**src/rtl/fuzz_misr_pkg.sv**
```systemverilog
// Shared constants, FSM state type and the MISR step function for the
// fuzz output compactor.
package fuzz_misr_pkg;

  localparam logic [31:0] MISR_SEED = 32'hFFFF_FFFF;
  localparam logic [31:0] MISR_POLY = 32'h04C1_1DB7;

  typedef enum logic [1:0] {
    ST_IDLE = 2'd0,
    ST_RUN  = 2'd1,
    ST_DONE = 2'd2
  } misr_state_e;

  // One Galois-style shift with feedback, then absorb the folded sample.
  function automatic logic [31:0] misr_next(input logic [31:0] sig,
                                            input logic [31:0] folded);
    return {sig[30:0], 1'b0} ^ (sig[31] ? MISR_POLY : 32'h0) ^ folded;
  endfunction

endpackage

```
**src/rtl/fuzz_xor_fold.sv**
```systemverilog
// Purely combinational width fold: XOR of OUT_W-bit chunks of in_data,
// LSB-aligned, with the top chunk zero-padded.
module fuzz_xor_fold #(
  parameter int IN_W  = 8,
  parameter int OUT_W = 32
) (
  input  logic [IN_W-1:0]  in_data,
  output logic [OUT_W-1:0] out_data
);

  localparam int NCHUNK = (IN_W + OUT_W - 1) / OUT_W;

  logic [NCHUNK*OUT_W-1:0] padded;

  always_comb begin
    padded = '0;
    padded[IN_W-1:0] = in_data;
    out_data = '0;
    for (int i = 0; i < NCHUNK; i++) begin
      out_data = out_data ^ padded[i*OUT_W +: OUT_W];
    end
  end

endmodule

```
**src/rtl/fuzz_out_misr.sv**
```systemverilog
// Compacts a stream of flattened DUT output samples into a 32-bit MISR signature.
// Optional macro FUZZ_MISR_STALL_CNT_EN adds a saturating stall_count output.
module fuzz_out_misr
  import fuzz_misr_pkg::*;
#(
  parameter int OUT_W = 8,
  parameter int CNT_W = 16
) (
  input  logic             clk,
  input  logic             rst,
  input  logic             start,
  input  logic [CNT_W-1:0] num_samples,
  input  logic             out_valid,
  input  logic [OUT_W-1:0] out_flat,
  output logic             out_ready,
  output logic             busy,
  output logic             done,
  output logic [31:0]      signature,
`ifdef FUZZ_MISR_STALL_CNT_EN
  output logic [CNT_W-1:0] stall_count,
`endif
  output logic [CNT_W-1:0] sample_count
);

  localparam logic [CNT_W-1:0] CNT_ONE = {{(CNT_W-1){1'b0}}, 1'b1};

  misr_state_e      state_q, state_d;
  logic [31:0]      sig_q, sig_d;
  logic [CNT_W-1:0] cnt_q, cnt_d;
  logic [CNT_W-1:0] target_q, target_d;
  logic [CNT_W-1:0] cnt_inc;
  logic [31:0]      folded;
  logic             start_ok;
  logic             accept;

  fuzz_xor_fold #(
    .IN_W  (OUT_W),
    .OUT_W (32)
  ) u_fold (
    .in_data  (out_flat),
    .out_data (folded)
  );

  assign start_ok = start && (state_q != ST_RUN);
  assign accept   = out_valid && (state_q == ST_RUN);
  assign cnt_inc  = cnt_q + CNT_ONE;

  always_comb begin
    state_d  = state_q;
    sig_d    = sig_q;
    cnt_d    = cnt_q;
    target_d = target_q;
    if (start_ok) begin
      sig_d    = MISR_SEED;
      cnt_d    = '0;
      target_d = num_samples;
      state_d  = (num_samples == '0) ? ST_DONE : ST_RUN;
    end else if (accept) begin
      sig_d = misr_next(sig_q, folded);
      cnt_d = cnt_inc;
      // The run ends on the sample that reaches the target, so no wrap.
      if (cnt_inc == target_q) state_d = ST_DONE;
    end
  end

  always_ff @(posedge clk) begin
    if (rst) begin
      state_q  <= ST_IDLE;
      sig_q    <= MISR_SEED;
      cnt_q    <= '0;
      target_q <= '0;
    end else begin
      state_q  <= state_d;
      sig_q    <= sig_d;
      cnt_q    <= cnt_d;
      target_q <= target_d;
    end
  end

`ifdef FUZZ_MISR_STALL_CNT_EN
  logic [CNT_W-1:0] stall_q, stall_d;

  always_comb begin
    stall_d = stall_q;
    if (start_ok) begin
      stall_d = '0;
    end else if ((state_q == ST_RUN) && !out_valid && (stall_q != '1)) begin
      stall_d = stall_q + CNT_ONE;
    end
  end

  always_ff @(posedge clk) begin
    if (rst) stall_q <= '0;
    else     stall_q <= stall_d;
  end

  assign stall_count = stall_q;
`endif

  assign out_ready    = (state_q == ST_RUN);
  assign busy         = (state_q == ST_RUN);
  assign done         = (state_q == ST_DONE);
  assign signature    = sig_q;
  assign sample_count = cnt_q;

endmodule
```
**config.mk**
```make
export PLATFORM = asap7
export DESIGN_NAME = fuzz_out_misr
export DESIGN_NICKNAME = d
export VERILOG_FILES = /design/src/rtl/fuzz_misr_pkg.sv /design/src/rtl/fuzz_xor_fold.sv /design/src/rtl/fuzz_out_misr.sv
export SDC_FILE = /design/constraint.sdc
export NUM_CORES = 1
export LEC_CHECK = 0
export BUFFER_PORTS_ARGS = -buffer_cell BUFx2_ASAP7_75t_R
export CAP_MARGIN = 20
export CORE_MARGIN = 1
export CORE_UTILIZATION = 56
export CORNER = BC
export DETAILED_ROUTE_END_ITERATION = 16
export GPL_TIMING_DRIVEN = 0
export HOLD_SLACK_MARGIN = 6.0
export PLACE_DENSITY = 0.82
export SLEW_MARGIN = 30
export SYNTH_ARGS = -nofsm -noshare
export SYNTH_HDL_FRONTEND = slang
export SYNTH_SLANG_ARGS = --single-unit
```
**constraint.sdc**
```tcl
# times in ps, capacitances in fF
create_clock -name clk -period 300 [get_ports clk]
set_clock_uncertainty 10 [all_clocks]
set_input_delay 45 -clock clk [delete_from_list [all_inputs] [get_ports clk]]
set_output_delay 45 -clock clk [all_outputs]
set_load 5 [all_outputs]
```
==> results of run 1 <==
[where the power goes]
part | switching (mW) | internal [mW] | total (mW)
Sequential | 0.0113 | 0.343 | 0.354
Combinational | 0.0541 | 0.0622 | 0.116
Clock | 0.131 | 0.117 | 0.248
Total | 0.196 | 0.522 | 0.718
[critical path, cell delays in order (launching register included)]
cell	delay, ps
DFFHQNx1	55
OR5x2	52
OR4x2	38
OR2x2	23
XOR2x2	26
AO211x2	20
OR5x1	19
AND3x2	21
[layout make-up]
cell class / instances / area (µm²)
buffer: 24 / 1.90
inverter: 66 / 2.89
tap: 70 / 2.04
sequential: 66 / 19.2
clock inverter: 4 / 0.365
clock buffer: 12 / 1.36
timing repair buffer: 95 / 6.93
fill: 475 / 27.6
multi-input combinational: 264 / 28.5
[logic make-up after synthesis]
| family | synth area share (%) |
|---|---|
| simple gates | 25.2 |
| flops | 36.6 |
| xor+xnor | 13.4 |
| buf+inv | 9.10 |
| compound gates | 15.7 |
[per-layer routing]
metal	global-route usage, %	up-vias	wire length (µm)
M7	0	-	0
M6	0	0	0
M5	3.40	0	42
M4	2.87	52	67
M3	17.9	162	478
M2	18.1	1930	368
M1	-	1562	-
[state kept, by name, summed over array words and instances, names as in the netlist]
signal / cells
state_q: 2
signature: 32
sample_count: 16
target_q: 16
[metrics by stage]
stage                     area, µm²  std cells  hold slack (ps)
after CTS                      62.1        586             6.24
after global routing           63.2        601             6.14
after floorplan                52.5        420             29.7
after detailed placement       60.3        568             37.0
after global placement         60.3        568             36.8
final                          63.2        601             8.33
[cell usage in the layout, fill, tap and decap left out, drive strengths merged, types with 9 or more instances in the layout]
master,count
INV,70
OR4,9
XOR2,12
OA211,30
NAND2,55
XNOR2,32
AO21,26
AND2,33
OR3,15
BUF,131
AND3,13
DFFHQN,66
[worst max path at each step]
stage                                       startpoint                 endpoint  slack, ps
after global routing      sample_count[4]$_SDFFE_PP0P_  state_q[1]$_SDFFE_PP0P_         19
after detailed placement  sample_count[4]$_SDFFE_PP0P_  state_q[0]$_SDFFE_PP0P_         26
after floorplan           sample_count[3]$_SDFFE_PP0P_  state_q[0]$_SDFFE_PP0P_         37
after CTS                 sample_count[4]$_SDFFE_PP0P_  state_q[0]$_SDFFE_PP0P_         26
final                     sample_count[4]$_SDFFE_PP0P_  state_q[0]$_SDFFE_PP0P_         24
after global placement    sample_count[4]$_SDFFE_PP0P_  state_q[0]$_SDFFE_PP0P_         27
==> impl_results.md, run 1 <==
- Power Density: 11400 nW/µm²
- Pleak: 44.7 nW
- Final setup viols: 0
- Routed Antenna Nets: 0
- WHS Endpoint: target_q[7]$_SDFFE_PP0P_
- Period utilisation layout: 91.9%
- Slew @ Worst Pin: 44.8 ps
- Mean routed wirelength per cell: 1.59 µm
- Setup_tns: 0 ps
- CP Max Fanout: 7
- Die height: 11.7 µm
- Root Driver: BUFx2
- Peak supply drop: 3680 µV
- Total power draw: 0.718 mW
- Routed WL: 956 µm
- # DRC: 0
- Via Count: 3706
- CTS Buf Count: 9
- Min-Delay Path Depth: 2
- Die area: 137 µm²
- First-pass GRT wire length: 1560 µm
- Vias/cell: 6.17
- Maxcap violations: 0
- Post-CTS Hold Buffers: 2
- Final Hold Viols: 0
- #FFs+latches synth: 66
- Hold Crit Start: num_samples[7]
- R2r setup slk: 24 ps
- Worst Setup Start Kind: register
- # clock sinks: 66
- Number of diodes: 0
- Total GRT Usage: 8.67%
- Synth area leader: DFFHQNx1
- Critical Path RT: 329 ps
- Async set-reset flop share out of synthesis: 0%
- Largest net degree at the start of global routing: 13
- Sequential share of the synthesized area: 36.6%
- Synthesized area per cell: 0.125 µm²
- RSZ-0062 raised after global routing: no
- Ratio of cells with drive above 1 in the final layout: 49.5%
- Site row count: 35
- DR pass1 iterations: 4
- Clock-pin slew on the worst setup and hold paths: 26 ps
- Pre-CTS WS: 25.6 ps
- Die width: 11.7 µm
- Synth Net Count: 448
- Crit path DAT: 305 ps
- Post_cts resized: 0
- GPL Wtd Cong: 0.544
- Tightest Hold Check Type: primary input to register
- Iteration-0 DRC Markers: 65
- Mapped cell area: 52.5 µm²
- Worst Setup End Kind: register
- FF-to-FF Start: sample_count[4]$_SDFFE_PP0P_
- Postcts setup bufs: 0
- Yosys warnings: 1
- Top FF cell, synth: DFFHQNx1
- Synthesis-to-layout area growth: 20.3%
- Syn Inst Count: 420
- Final core utilization: 69.6%
- Clock Latency Late Sink: 47 ps
- Minimum clock period: 276 ps
- Detailed Place HPWL: 731 µm
- Post-route setup slack: 24.4 ps
- Relative slew slack: 86.0%
- Status: finished clean
- Reg-to-reg endpoint: state_q[0]$_SDFFE_PP0P_
- Vias in the first global route: 3610
- Reg2Reg Depth: 7
- Count of cell types in the netlist: 30
- Maximum clock rate: 3.63 GHz
- Crit Path Category: register to register
- Overflow after GRT: 0
- Core Footprint: 90.8 µm²
- Nets@finish: 554
- Slew Limit Fails: 0
- Initial core utilization: 57.8%
- Io pins: 79
- CTS tree: built
- Clock Tree Buf Depth: 2
- Number of port buffers: 78
- Synth top area share: 36.6%
- Synth top area cells: DFFHQNx1 37%, XNOR2x2 9.8%, NAND2x1 9.2%
- Top post-synthesis cells by count: 66 x DFFHQNx1, 66 x INVx1, 55 x NAND2x1
- # H-tree levels: 3
(Power assumes the default switching activity.)
==> run 2, diff against run 1 <==
- CORE_UTILIZATION: 56 -> 61
- PLACE_DENSITY: 0.82 -> 0.88
- clock period: 300 -> 360 ps (I/O delays scaled with it)
==> impl_results.md, run 2 (same netlist as run 1, synthesis figures left out) <==
- Number of port buffers: 78
- Site row count: 34
- Worst Setup End Kind: register
- Status: finished clean
- Hold Crit Start: rst
- Tightest Hold Check Type: primary input to register
- Worst Setup Start Kind: register
- # DRC: 0
- Reg-to-reg endpoint: state_q[0]$_SDFFE_PP0P_
- Mean routed wirelength per cell: 1.60 µm
- Critical Path RT: 388 ps
- WHS Endpoint: state_q[1]$_SDFFE_PP0P_
- Detailed Place HPWL: 721 µm
- Core Footprint: 84.8 µm²
- Nets@finish: 538
- Power Density: 9940 nW/µm²
- M4 wire length: 91 µm
- Post_cts resized: 0
- Seq pwr share: 47.7%
- CP Max Fanout: 7
- Fin cells: 582
- Ratio of cells with drive above 1 in the final layout: 47.9%
- # placed instances: 566
- Reg2Reg Depth: 7
- Clock power share: 37.3%
- Io pins: 79
- Die height: 11.3 µm
- Vias in the first global route: 3705
- Largest net degree at the start of global routing: 12
- Int Pwr: 0.463 mW
- Synthesis-to-layout area growth: 18.4%
- # fillers: 464
- # H-tree levels: 3
- Switching part of the total: 25.1%
- First-pass GRT wire length: 1570 µm
- FF-to-FF Start: sample_count[4]$_SDFFE_PP0P_
- Psw: 0.155 mW
- Peak supply drop: 3860 µV
- Clock Tree Buf Depth: 2
- Min-Delay Path Depth: 3
- Routed length on M3: 467 µm
- Setup_tns: 0 ps
- Iteration-0 DRC Markers: 98
- Die width: 11.3 µm
- Initial core utilization: 62.0%
- Period utilisation layout: 76.5%
- Crit path DAT: 304 ps
- Minimum clock period: 275 ps
- RSZ-0062 raised after global routing: no
- Final setup viols: 0
- Clock-pin slew on the worst setup and hold paths: 26 ps
- Routed WL: 934 µm
- Number of diodes: 0
- Slew Limit Fails: 0
- # clock sinks: 66
- Maxcap violations: 0
- DR pass1 iterations: 4
- Comb power frac: 15.0%
- Pleak: 44.3 nW
- Maximum clock rate: 3.63 GHz
- R2r setup slk: 85 ps
- Total GRT Usage: 9.53%
- Root Driver: BUFx2
- Vias/cell: 6.32
- Routed Antenna Nets: 0
- Fin area: 62.2 µm²
- Slew @ Worst Pin: 46.1 ps
- Die area: 127 µm²
- Total power draw: 0.618 mW
- Via Count: 3679
- Clock Latency Late Sink: 46 ps
- Commonest non-fill, non-tap cell in the layout: BUFx2
- Overflow after GRT: 0
- Wire length on M2: 339 µm
- Max reg flops: 32
- CTS tree: built
- Commonest non-fill, non-tap cells in the layout: 110 x BUFx2, 66 x INVx1, 66 x DFFHQNx1
- Crit Path Category: register to register
- Final Hold Viols: 0
- CTS Buf Count: 9
- Relative slew slack: 85.6%
- DP Area: 60.2 µm²
- GPL Wtd Cong: 0.531
## run 2: cell count changes in the layout (fill, tap and decap cells not counted)
cell / change
INVx6: -1
BUFx24: +1
INVx5: -1
BUFx2: -16
## run 2: cell type report
type / instances / area [µm²] / area share, %
Buffer: 24 / 1.90 / 3.05
Clock inverter: 2 / 0.146 / 0.234
Tap cell: 68 / 1.98 / 3.19
Clock buffer: 13 / 1.79 / 2.88
Multi-Input combinational cell: 264 / 28.5 / 45.8
Inverter: 66 / 2.89 / 4.64
Timing Repair Buffer: 79 / 5.76 / 9.25
Sequential cell: 66 / 19.2 / 30.9
## run 2: metrics by stage
step	hold slack [ps]	utilization, %	worst slack, ps
3_3_place_gp	36.8	71.0	87.8
3_5_place_dp	37.0	71.0	85.9
4_1_cts	11.8	73.4	86.8
6_report	12.6	73.4	84.6
2_1_floorplan	35.6	-	97.1
5_1_grt	10.7	73.4	78.5
## run 2: what timing repair did
item,4_1_cts,5_1_grt
hold buffers,1,0
setup buffers,0,0
hold endpoints to repair,1,0
setup endpoints to repair,0,0
## run 2: power by group through the flow
stage               combinational (mW)  sequential, mW  clock, mW
global route                    0.0967           0.296      0.242
floorplan                       0.0745           0.305          0
global placement                0.0917           0.306          0
finish                          0.0931           0.295      0.230
detailed placement              0.0927           0.306          0
CTS                             0.0933           0.295      0.232
## run 2: how the worst max path moves through the flow
stage | start | end | slack (ps) | cells after the start
after floorplan | sample_count[3]$_SDFFE_PP0P_ | state_q[0]$_SDFFE_PP0P_ | 97 | 8
after global placement | sample_count[4]$_SDFFE_PP0P_ | state_q[0]$_SDFFE_PP0P_ | 88 | 7
after detailed placement | sample_count[4]$_SDFFE_PP0P_ | state_q[0]$_SDFFE_PP0P_ | 86 | 7
after CTS | sample_count[4]$_SDFFE_PP0P_ | state_q[0]$_SDFFE_PP0P_ | 87 | 7
after global routing | sample_count[4]$_SDFFE_PP0P_ | state_q[1]$_SDFFE_PP0P_ | 78 | 8
final | sample_count[4]$_SDFFE_PP0P_ | state_q[0]$_SDFFE_PP0P_ | 85 | 7
## run 2: critical path, cell delays in order, from the launching register on
cell and delay, ps:
DFFHQNx1 55, OR5x2 53, OR4x2 38, OR2x2 23
XOR2x2 26, AO211x2 20, OR5x1 19, AND3x2 21
## run 2: metal layers
metal	GRT usage, %	share of wire, %
M7	0	0
M6	0	0
M3	19.7	50
M4	3.68	9.7
M5	3.38	3.7
M2	19.6	36
